===== src/rtl/regfile_wb_if.sv =====
// Write-side bus of the register file: ALU and memory result producers plus the
// registered single write port.
// Handshake: a result transfers on the posedge where valid && ready are both high;
// while valid is high and ready is low, the producer holds addr/data stable.
interface regfile_wb_if #(
  parameter int DW = 8,
  parameter int AW = 3
);
  logic          alu_valid;
  logic          alu_ready;
  logic [AW-1:0] alu_addr;
  logic [DW-1:0] alu_data;
  logic          mem_valid;
  logic          mem_ready;
  logic [AW-1:0] mem_addr;
  logic [DW-1:0] mem_data;
  logic          regwrite;
  logic [AW-1:0] wr_addr;
  logic [DW-1:0] wr_data;

  modport slave (
    input  alu_valid, alu_addr, alu_data, mem_valid, mem_addr, mem_data,
    output alu_ready, mem_ready, regwrite, wr_addr, wr_data
  );

  modport master (
    output alu_valid, alu_addr, alu_data, mem_valid, mem_addr, mem_data,
    input  alu_ready, mem_ready, regwrite, wr_addr, wr_data
  );
endinterface


===== src/rtl/regfile_wb_arbiter.sv =====
// Merges ALU results (direct) and buffered memory results onto the register file's
// single registered write port, exposing a mask of registers with buffered writes.
module regfile_wb_arbiter #(
  parameter int DW    = 8,
  parameter int AW    = 3,
  parameter int DEPTH = 4
) (
  input  logic                     clk,
  input  logic                     rst_n,
  input  logic                     flush,
  regfile_wb_if.slave              bus,
  output logic [2**AW-1:0]         pend_mask,
  output logic [$clog2(DEPTH):0]   fifo_count
);
  localparam int PW = $clog2(DEPTH);
  localparam int CW = PW + 1;
  localparam logic [CW-1:0] FullCnt = CW'(DEPTH);

  logic [AW-1:0]    addrMem [DEPTH];
  logic [DW-1:0]    dataMem [DEPTH];
  logic [DEPTH-1:0] entryVld;
  logic [PW-1:0]    rdPtr;
  logic [PW-1:0]    wrPtr;

  logic aluFire;
  logic memFire;
  logic popHead;

  // A buffered write to the ALU's target is older, so the ALU waits behind it.
  assign bus.alu_ready = !pend_mask[bus.alu_addr];
  assign bus.mem_ready = (fifo_count < FullCnt) && !flush;

  assign aluFire = bus.alu_valid && bus.alu_ready;
  assign memFire = bus.mem_valid && bus.mem_ready;
  assign popHead = !aluFire && (fifo_count != '0) && !flush;

  always_comb begin
    pend_mask = '0;
    for (int i = 0; i < DEPTH; i++) begin
      if (entryVld[i]) pend_mask[addrMem[i]] = 1'b1;
    end
  end

  always_ff @(posedge clk or negedge rst_n) begin
    if (!rst_n) begin
      rdPtr      <= '0;
      wrPtr      <= '0;
      fifo_count <= '0;
      entryVld   <= '0;
    end else if (flush) begin
      rdPtr      <= '0;
      wrPtr      <= '0;
      fifo_count <= '0;
      entryVld   <= '0;
    end else begin
      // Push and pop never share a slot: a pop needs count>0, a push needs count<DEPTH.
      if (memFire) begin
        entryVld[wrPtr] <= 1'b1;
        wrPtr           <= wrPtr + 1'b1;
      end
      if (popHead) begin
        entryVld[rdPtr] <= 1'b0;
        rdPtr           <= rdPtr + 1'b1;
      end
      case ({memFire, popHead})
        2'b10:   fifo_count <= fifo_count + 1'b1;
        2'b01:   fifo_count <= fifo_count - 1'b1;
        default: fifo_count <= fifo_count;
      endcase
    end
  end

  always_ff @(posedge clk) begin
    if (memFire) begin
      addrMem[wrPtr] <= bus.mem_addr;
      dataMem[wrPtr] <= bus.mem_data;
    end
  end

  always_ff @(posedge clk or negedge rst_n) begin
    if (!rst_n) begin
      bus.regwrite <= 1'b0;
      bus.wr_addr  <= '0;
      bus.wr_data  <= '0;
    end else if (aluFire) begin
      bus.regwrite <= 1'b1;
      bus.wr_addr  <= bus.alu_addr;
      bus.wr_data  <= bus.alu_data;
    end else if (popHead) begin
      bus.regwrite <= 1'b1;
      bus.wr_addr  <= addrMem[rdPtr];
      bus.wr_data  <= dataMem[rdPtr];
    end else begin
      bus.regwrite <= 1'b0;
    end
  end
endmodule


===== src/flat_wrapper.sv =====
// flat-port wrapper written by rule: the top's interface ports become plain ports
module regfile_wb_arbiter_flat 
#(
  parameter int DW    = 8,
  parameter int AW    = 3,
  parameter int DEPTH = 4
)
  (clk, rst_n, flush, pend_mask, fifo_count, bus_alu_valid, bus_alu_addr, bus_alu_data, bus_mem_valid, bus_mem_addr, bus_mem_data, bus_alu_ready, bus_mem_ready, bus_regwrite, bus_wr_addr, bus_wr_data);
  regfile_wb_if #(.DW(DW), .AW(AW)) bus_i ();
  input  logic clk;
  input  logic rst_n;
  input  logic flush;
  output logic [2**AW-1:0] pend_mask;
  output logic [$clog2(DEPTH):0] fifo_count;
  input wire logic [$bits(bus_i.alu_valid)-1:0] bus_alu_valid;
  input wire logic [$bits(bus_i.alu_addr)-1:0] bus_alu_addr;
  input wire logic [$bits(bus_i.alu_data)-1:0] bus_alu_data;
  input wire logic [$bits(bus_i.mem_valid)-1:0] bus_mem_valid;
  input wire logic [$bits(bus_i.mem_addr)-1:0] bus_mem_addr;
  input wire logic [$bits(bus_i.mem_data)-1:0] bus_mem_data;
  output wire logic [$bits(bus_i.alu_ready)-1:0] bus_alu_ready;
  output wire logic [$bits(bus_i.mem_ready)-1:0] bus_mem_ready;
  output wire logic [$bits(bus_i.regwrite)-1:0] bus_regwrite;
  output wire logic [$bits(bus_i.wr_addr)-1:0] bus_wr_addr;
  output wire logic [$bits(bus_i.wr_data)-1:0] bus_wr_data;
  assign bus_i.alu_valid = bus_alu_valid;
  assign bus_i.alu_addr = bus_alu_addr;
  assign bus_i.alu_data = bus_alu_data;
  assign bus_i.mem_valid = bus_mem_valid;
  assign bus_i.mem_addr = bus_mem_addr;
  assign bus_i.mem_data = bus_mem_data;
  assign bus_alu_ready = bus_i.alu_ready;
  assign bus_mem_ready = bus_i.mem_ready;
  assign bus_regwrite = bus_i.regwrite;
  assign bus_wr_addr = bus_i.wr_addr;
  assign bus_wr_data = bus_i.wr_data;
  regfile_wb_arbiter #(.DW(DW), .AW(AW), .DEPTH(DEPTH)) u_core (.clk(clk), .rst_n(rst_n), .flush(flush), .bus(bus_i), .pend_mask(pend_mask), .fifo_count(fifo_count));
endmodule

===== config.mk =====
export PLATFORM = ihp-sg13g2
export DESIGN_NAME = regfile_wb_arbiter_flat
export DESIGN_NICKNAME = d
export VERILOG_FILES = /design/src/rtl/regfile_wb_if.sv /design/src/rtl/regfile_wb_arbiter.sv /design/src/flat_wrapper.sv
export SDC_FILE = /design/constraint.sdc
export NUM_CORES = 1
export LEC_CHECK = 0
export BUFFER_PORTS_ARGS = -buffer_cell sg13g2_buf_2
export CAP_MARGIN = 20
export CORE_AREA = 18 18 193 144
export DETAILED_ROUTE_END_ITERATION = 7
export DIE_AREA = 0 0 211 162
export SYNTH_ARGS = -nofsm -noshare
export SYNTH_HDL_FRONTEND = slang
export SYNTH_SLANG_ARGS = --single-unit

===== constraint.sdc =====
create_clock -name clk -period 2.7 [get_ports clk]
set_input_delay 0.27 -clock clk [delete_from_list [all_inputs] [get_ports clk]]
set_output_delay 0.27 -clock clk [all_outputs]
set_load 0.05 [all_outputs]

==> results of run 1 <==
[final cells by class]
class	instances	area (um2)
flip-flops and latches	67	3280
tie cells	44	319
clock buffers	17	749
clock inverters	13	70.8
fillers	1377	13900
repair buffers	71	608
inverters	18	98.0
multi-input cells	203	2770
[path summary, 6_finish.rpt]
| kind | startpoint | end | slack [ns] | cells past startpoint |
|---|---|---|---|---|
| min | bus_alu_data[0] | u_core.bus.wr_data[0]$_DFFE_PN0P_ | 0.14 | 3 |
| max reg2reg | u_core.addrMem[2][0]$_DFFE_PP_ | u_core.bus.wr_data[2]$_DFFE_PN0P_ | 0.77 | 11 |
| min in group asynchronous | rst_n | u_core.bus.wr_addr[0]$_DFFE_PN0P_ | 0.19 | 1 |
| max | u_core.addrMem[2][0]$_DFFE_PP_ | u_core.bus.wr_data[2]$_DFFE_PN0P_ | 0.77 | 11 |
| max in group asynchronous | rst_n | u_core.bus.wr_data[2]$_DFFE_PN0P_ | 2.20 | 2 |
| min reg2reg | u_core.dataMem[3][1]$_DFFE_PP_ | u_core.dataMem[3][1]$_DFFE_PP_ | 0.32 | 1 |
[where the power goes]
| part | total [mW] | internal, mW | switching [mW] |
|---|---|---|---|
| combinational | 0.455 | 0.231 | 0.225 |
| sequential | 1.77 | 1.64 | 0.125 |
| clock | 1.27 | 0.900 | 0.369 |
[registers in the layout (all words and copies together) (netlist names)]
signal               flops
u_core.fifo_count        3
u_core.bus.regwrite      1
u_core.entryVld          4
u_core.addrMem          12
u_core.bus.wr_data       8
u_core.dataMem          32
u_core.wrPtr             2
u_core.rdPtr             2
u_core.bus.wr_addr       3
[metrics by stage]
stage               std cells  util (%)  hold WS [ns]  power, mW  instance area [um2]
global placement          403      32.5         0.309       2.22                 7070
detailed placement        403      32.5         0.309       2.23                 7070
CTS                       433      36.2         0.127       3.51                 7890
global route              433      36.2         0.127       3.62                 7890
floorplan                 345         -         0.299       2.08                 6600
finish                    433      36.2         0.142       3.49                 7890
[Yosys cell counts]
cell type  count
nand4_1        7
and3_2         1
a21oi_1       14
nor4_2         1
nand2_1       19
inv_1         18
or3_1          1
nor3_1         5
a221oi_1       4
buf_4          3
tiehi          1
and2_1        25
o21ai_1       13
dfrbpq_1      67
nor2b_2        4
and4_1         1
nor2b_1       11
a21o_1         1
a22oi_1       15
nand2b_1       1
buf_8          1
nor4_1         2
mux4_1        14
or2_1          1
xor2_1         1
mux2_1        48
nor2_1        10
buf_1          9
a21oi_2        2
xnor2_1        2
[cells by family (layout without fill, tap and decap cells)]
family,after synthesis,after routing,synth area share (%)
multiplexers,62,62,22.3
flip-flops,67,67,52.2
other,1,44,0.115
AO/OA/AOI/OAI,49,49,8.07
AND/OR/NAND/NOR,89,89,12.9
buffers and inverters,31,119,3.67
XOR/XNOR,3,3,0.693
[critical path: stages, from the launching register on]
cell and delay, ns:
dfrbpq_1 0.25, and2_1 0.12, a22oi_1 0.12, and2_1 0.13
inv_1 0.05, mux4_1 0.19, o21ai_1 0.27, buf_1 0.21
buf_1 0.15, buf_1 0.18, nand2_1 0.09, o21ai_1 0.05
[routing by layer]
layer	up-vias	global-route usage [%]
Metal1	1359	-
Metal2	1198	11.3
Metal3	51	10.1
Metal4	2	0
Metal5	-	0
==> flow_summary.toml, run 1 <==
[synth]
synthesis.area_um2 = 6290
syn-mean-instance-area_um2 = 20.8
synth_warnings = 1
netlist_instances = 302
yosys.cell_types.count = 30
synth-seq-cells = 67
yosys.area.top_type = "dfrbpq_1"
synth_top_area_share_pct = 52.2
seq_area_frac_synth_pct = 52.2
yosys-top-cells-area = "dfrbpq_1 (52%), mux2_1 (14%), mux4_1 (8.5%)"

[clock_tree]
root_buffer = "buf_8"
cts_buffers = 17
cts_hold_buf = 0
h-tree-depth = 4
tritoncts = "built"
clock_latency_ns = 0.29
post_cts_resized = 0
clk_transition_reported_paths_ns = 0.03
clockBufferDepth = 2
cts.sinks = 67
postCtsSetupRepairBufs = 0

[setup_path]
path_max_fanout = 8
critical_path_class = "flip-flop to flip-flop"
arrival_ns = 2.09
end_kind = "flip-flop"
required_ns = 2.86
start_kind = "flip-flop"

[timing]
setup_ws_ns = 0.765
drv_slew = 0
final_hold_viol_count = 0
final.setup_skew_ns = 0.00562
max_slew.worst_pin.slew_ns = 0.537
finalSetupViolCount = 0
fanout_violations = 1
fin_crit_sh_pct = 71.7
relSlewSlack_pct = 78.6
timing.fmax_mhz = 517
tns_ns = 0
rsz0062_at_grt = "false"
layout_min_cycle_time_ns = 1.93

[floorplan]
num_io_pins = 52
die_h_um = 162
tap_cells = 0
dieArea_um2 = 34200
rows = 33
die_w_um = 211
core_area_um2 = 21800
initial_core_util_pct = 28.8

[detailed_routing]
drt-total-wl_mm = 12.9
dr.max_layer_used = "Metal5"
first_iter_violations = 127
wl_per_cell_um = 29.8
drt.antenna.violating_nets = 0
metal3WireLength_mm = 6.75
dr.pass1.iters = 4
via_count = 2610
wl_metal4_um = 223
wl_metal2_mm = 5.94
drc_errors = 0
vias_per_cell = 6.03

[placed_design]
dpl.hpwl_mm = 9.84
place_ws_ns = 0.795
routabilityCongestion = 0.524
port_buffers = 51

[min_path]
min_path_type = "input pin to flip-flop"

[power_and_ir_drop]
p_leak_nw = 917
power.density_nw_per_um2 = 442
ir_drop_mv = 4.01

[cells_and_area]
layout_commonest_cell = "dfrbpq_1"
diodes = 0
syn_to_final_growth_pct = 25.6
nets = 449
layout_common_cells = "dfrbpq_1 (67), buf_2 (51), mux2_1 (48)"
drive_above_1_share_pct = 17.6

[global_routing]
grt_max_degree = 17
grt_first_pass_wirelength_mm = 20.2
grt_overflow = 0
grt_pass1_vias = 2931
grt_use_total_pct = 5.33
antenna_found_initial = 0

[job]
cap_violations = 0

[run_status]
violations = "fanout limit"
status = "complete, but fails checks"
Note: power is estimated with default switching activity, not from simulation.
==> run 2, diff against run 1 <==
clock period = 1.9 ns   (was 2.7 ns; I/O delays follow)
==> flow_summary.toml, run 2 (synthesized netlist as in run 1, its figures left out) <==
[clock_tree]
clockBufferDepth = 2
cts_hold_buf = 0
cts.sinks = 67
cts_buffers = 17
root_buffer = "buf_8"
tritoncts = "built"
clk_transition_reported_paths_ns = 0.03
clock_latency_ns = 0.29
h-tree-depth = 4

[power_and_ir_drop]
internal_power_mw = 3.94
p_seq_share_pct = 50.5
ir_drop_mv = 10.1
p_clk_share_pct = 36.2
total_power_mw = 4.96
power.density_nw_per_um2 = 624
combPwrFrac_pct = 13.2
switchingPower_mw = 1.01
switching_share_pct = 20.4
p_leak_nw = 917

[cells_and_area]
regMostFlops = "u_core.dataMem"
design_area_um2 = 7950
reg_top3 = "u_core.dataMem x32, u_core.addrMem x12, u_core.bus.wr_data x8"
diodes = 0
nets = 453
syn_to_final_growth_pct = 26.4
fill_cells = 1358
final_cells = 437
layout_common_cells = "dfrbpq_1 (67), buf_2 (56), mux2_1 (48)"
post-route-util_pct = 36.5
largest_reg_flops = 32
layout_commonest_cell = "dfrbpq_1"
drive_above_1_share_pct = 18.8

[floorplan]
rows = 33
die_w_um = 211
tap_cells = 0
core_area_um2 = 21800
num_io_pins = 52
die_h_um = 162
dieArea_um2 = 34200
initial_core_util_pct = 28.8

[setup_path]
cpMaxStageDelayCell = "a22oi_1"
cp_slowest_stage_delay_ns = 0.27
start_kind = "flip-flop"
ff2ff_path_depth = 8
required_ns = 2.08
rrSetupSlack_ns = 0.21
reg2reg_from = "u_core.addrMem[1][2]$_DFFE_PP_"
path_max_fanout = 7
path_cells = "nor2b_1 > a22oi_1 > and2_1 > mux4_1 > a22oi_1 > and3_2 > xnor2_1 > and2_1"
critical_path_class = "flip-flop to flip-flop"
arrival_ns = 1.87
worstReg2RegEnd = "u_core.rdPtr[1]$_DFFE_PN0P_"
end_kind = "flip-flop"
crit_start = "u_core.addrMem[1][2]$_DFFE_PP_"
worstSetupEndpoint = "u_core.rdPtr[1]$_DFFE_PN0P_"

[detailed_routing]
via_count = 2630
vias_per_cell = 6.02
wl_per_cell_um = 29.3
wl_metal4_um = 186
metal3WireLength_mm = 6.63
drt-total-wl_mm = 12.8
dr.pass1.iters = 4
wl_metal2_mm = 6.00
drc_errors = 0
drt.antenna.violating_nets = 0
first_iter_violations = 186

[timing]
hold_ws_ns = 0.0561
relSlewSlack_pct = 81.4
fin_crit_sh_pct = 89.1
final_hold_viol_count = 0
timing.fmax_mhz = 591
final.setup_skew_ns = 0.00556
drv_slew = 0
tns_ns = 0
setup_ws_ns = 0.208
rsz0062_at_grt = "false"
finalSetupViolCount = 0
layout_min_cycle_time_ns = 1.69
max_slew.worst_pin.slew_ns = 0.466
fanout_violations = 1

[placed_design]
routabilityCongestion = 0.527
port_buffers = 51
placed_cell_area_um2 = 7100
dpl.hpwl_mm = 9.94
post-place-cells = 403
place_ws_ns = 0.126

[global_routing]
grt_use_total_pct = 5.22
metal4_usage_pct = 0
grt_overflow = 0
antenna_found_initial = 0
grt_max_degree = 17
grt_first_pass_wirelength_mm = 19.8
use_metal2_pct = 11.5
busiest_layer = "Metal2"
use_metal3_pct = 9.58
grt_pass1_vias = 2862

[job]
cap_violations = 0

[run_status]
status = "complete, but fails checks"
violations = "fanout limit"

[min_path]
min_path_type = "input pin to flip-flop"
holdPathStages = 3
==> run 2: cell types whose count changed in the layout (fill, tap and decap cells not counted) <==
cell and change:
buf_1 -2, buf_2 +5, buf_8 +1
==> run 2: worst min path at each step <==
stage | slack (ns) | to | startpoint
after detailed placement | 0.31 | u_core.dataMem[0][3]$_DFFE_PP_ | u_core.dataMem[0][3]$_DFFE_PP_
after global placement | 0.31 | u_core.dataMem[0][0]$_DFFE_PP_ | u_core.dataMem[0][0]$_DFFE_PP_
after floorplan | 0.29 | u_core.bus.regwrite$_DFF_PN0_ | rst_n
final | 0.06 | u_core.bus.wr_data[7]$_DFFE_PN0P_ | bus_alu_data[7]
after CTS | 0.04 | u_core.bus.wr_data[7]$_DFFE_PN0P_ | bus_alu_data[7]
after global routing | 0.03 | u_core.bus.wr_data[7]$_DFFE_PN0P_ | bus_alu_data[7]
==> run 2: layout make-up <==
class | count | area, um2 | share of cell area (%)
tie | 44 | 319 | 4.02
timing repair buffer | 75 | 662 | 8.33
clock inverter | 13 | 70.8 | 0.890
clock buffer | 17 | 749 | 9.43
inverter | 18 | 98.0 | 1.23
sequential | 67 | 3280 | 41.3
multi-input combinational | 203 | 2770 | 34.8
==> run 2: metal layers <==
layer | up-vias | part of all wire (%)
Metal1 | 1381 | -
Metal4 | 0 | 1.5
Metal5 | - | 0
Metal2 | 1205 | 47
Metal3 | 44 | 52
==> run 2: power by group through the flow <==
stage / combinational [mW] / clock, mW / sequential, mW
floorplan: 0.420 / 0 / 2.53
global placement: 0.643 / 0 / 2.51
detailed placement: 0.650 / 0 / 2.52
CTS: 0.655 / 1.82 / 2.51
global route: 0.713 / 1.89 / 2.54
finish: 0.656 / 1.80 / 2.51
==> run 2: critical path: cells and delay by family, from the launching register on <==
kind,cells,cell delay [ns]
compound gates,2,0.38
xor+xnor,1,0.10
flops,1,0.25
mux,1,0.20
simple gates,4,0.65
==> run 2: what timing repair did <==
| item | in CTS | in global routing |
|---|---|---|
| gates resized for setup | 0 | 0 |
| setup buffers | 0 | 4 |
| setup endpoints to repair | 0 | 3 |
==> run 3, diff against run 2 <==
PLACE_DENSITY = 0.43   (was default)
==> flow_summary.toml, run 3 (synthesized netlist as in run 1, its figures left out) <==
[run_status]
status = "complete, but fails checks"
violations = "fanout limit"

[setup_path]
arrival_ns = 1.87
cp_slowest_stage_delay_ns = 0.29
end_kind = "flip-flop"
required_ns = 2.08
start_kind = "flip-flop"
cpMaxStageDelayCell = "a22oi_1"
crit_start = "u_core.addrMem[2][0]$_DFFE_PP_"
reg2reg_from = "u_core.addrMem[2][0]$_DFFE_PP_"
critical_path_class = "flip-flop to flip-flop"
path_max_fanout = 7
path_cells = "nor2b_1 > a22oi_1 > and2_1 > mux4_1 > a22oi_1 > and3_2 > xnor2_1 > and2_1"

[placed_design]
routabilityCongestion = 0.486
placed_cell_area_um2 = 7100
port_buffers = 51
place_ws_ns = 0.211
dpl.hpwl_mm = 10.3

[timing]
final.setup_skew_ns = 0.00950
layout_min_cycle_time_ns = 1.69
final_hold_viol_count = 0
finalSetupViolCount = 0
drv_slew = 0
setup_ws_ns = 0.214
hold_ws_ns = 0.0596
tns_ns = 0
timing.fmax_mhz = 593
rsz0062_at_grt = "false"
max_slew.worst_pin.slew_ns = 0.337
fin_crit_sh_pct = 88.7
fanout_violations = 1
relSlewSlack_pct = 86.5

[clock_tree]
postCtsSetupRepairBufs = 0
clk_transition_reported_paths_ns = 0.03
post_cts_resized = 0
clockBufferDepth = 2
root_buffer = "buf_8"
clock_latency_ns = 0.30
cts_hold_buf = 0
cts.sinks = 67
tritoncts = "built"
h-tree-depth = 4
cts_buffers = 17

[cells_and_area]
regMostFlops = "u_core.dataMem"
register_area_um2 = 3280
design_area_um2 = 7920
nets = 452
reg_top3 = "u_core.dataMem x32, u_core.addrMem x12, u_core.bus.wr_data x8"
diodes = 0
drive_above_1_share_pct = 18.1
layout_commonest_cell = "dfrbpq_1"
largest_reg_flops = 32
multi_input_comb_area_um2 = 2770
fill_cells = 1374
syn_to_final_growth_pct = 26.0
layout_common_cells = "dfrbpq_1 (67), buf_2 (54), mux2_1 (48)"

[power_and_ir_drop]
combPwrFrac_pct = 13.0
internal_power_mw = 3.94
ir_drop_mv = 4.31
p_clk_share_pct = 36.5
power.density_nw_per_um2 = 628
p_seq_share_pct = 50.5
p_leak_nw = 918
switching_share_pct = 20.8
total_power_mw = 4.97
switchingPower_mw = 1.03

[global_routing]
antenna_found_initial = 0
grt_pass1_vias = 2935
grt_use_total_pct = 5.59
grt_max_degree = 17
grt_first_pass_wirelength_mm = 20.7
grt_overflow = 0

[min_path]
min_from = "bus_alu_data[0]"
min_path_type = "input pin to flip-flop"

[floorplan]
rows = 33
initial_core_util_pct = 28.8
tap_cells = 0
die_w_um = 211
core_area_um2 = 21800
num_io_pins = 52
dieArea_um2 = 34200
die_h_um = 162

[detailed_routing]
drt.antenna.violating_nets = 0
first_iter_violations = 63
drc_errors = 0
wl_per_cell_um = 30.6
dr.pass1.iters = 4
via_count = 2601
drt-total-wl_mm = 13.3
vias_per_cell = 5.97

[job]
cap_violations = 0
run 3: routing by layer:
| metal | GRT usage [%] | up-vias | part of all wire, % | wire length, um |
|---|---|---|---|---|
| Metal1 | - | 1366 | - | - |
| Metal2 | 11.1 | 1207 | 44 | 5820 |
| Metal3 | 11.1 | 26 | 55 | 7390 |
| Metal4 | 0.0660 | 2 | 0.80 | 107 |
| Metal5 | 0 | - | 0.060 | 8 |
run 3: final timing paths:
path,slack (ns),cells after the start,to
worst max-delay path,0.21,8,u_core.rdPtr[1]$_DFFE_PN0P_
worst min-delay path,0.06,3,u_core.bus.wr_data[0]$_DFFE_PN0P_
worst max register to register,0.21,8,u_core.rdPtr[1]$_DFFE_PN0P_
worst min register to register,0.32,1,u_core.dataMem[3][6]$_DFFE_PP_
max in group asynchronous,1.49,2,u_core.bus.wr_data[7]$_DFFE_PN0P_
min in group asynchronous,0.10,1,u_core.wrPtr[0]$_DFFE_PN0P_
run 3: power groups by stage:
stage          Combinational [mW]  Sequential [mW]  Clock [mW]
2_1_floorplan               0.420             2.53           0
3_3_place_gp                0.645             2.53           0
3_5_place_dp                0.648             2.53           0
4_1_cts                     0.652             2.52        1.85
5_1_grt                     0.709             2.55        1.92
6_report                    0.646             2.51        1.82
run 3: worst max-delay path: cells and delay by family, from the launching register on:
kind	cells	cell delay, ns
AND/OR/NAND/NOR	4	0.61
multiplexers	1	0.21
AO/OA/AOI/OAI	2	0.39
flip-flops	1	0.27
XOR/XNOR	1	0.09
run 3: area by class of cell:
class	instances	area share, %
clock buffers	17	9.46
repair buffers	74	8.02
flip-flops and latches	67	41.4
tie cells	44	4.03
multi-input cells	203	34.9
inverters	18	1.24
clock inverters	13	0.893
run 3: through the flow:
stage	instances	utilization (%)
after floorplan	345	-
after global placement	406	32.6
after detailed placement	406	32.6
after CTS	436	36.3
after global routing	436	36.3
final	436	36.3
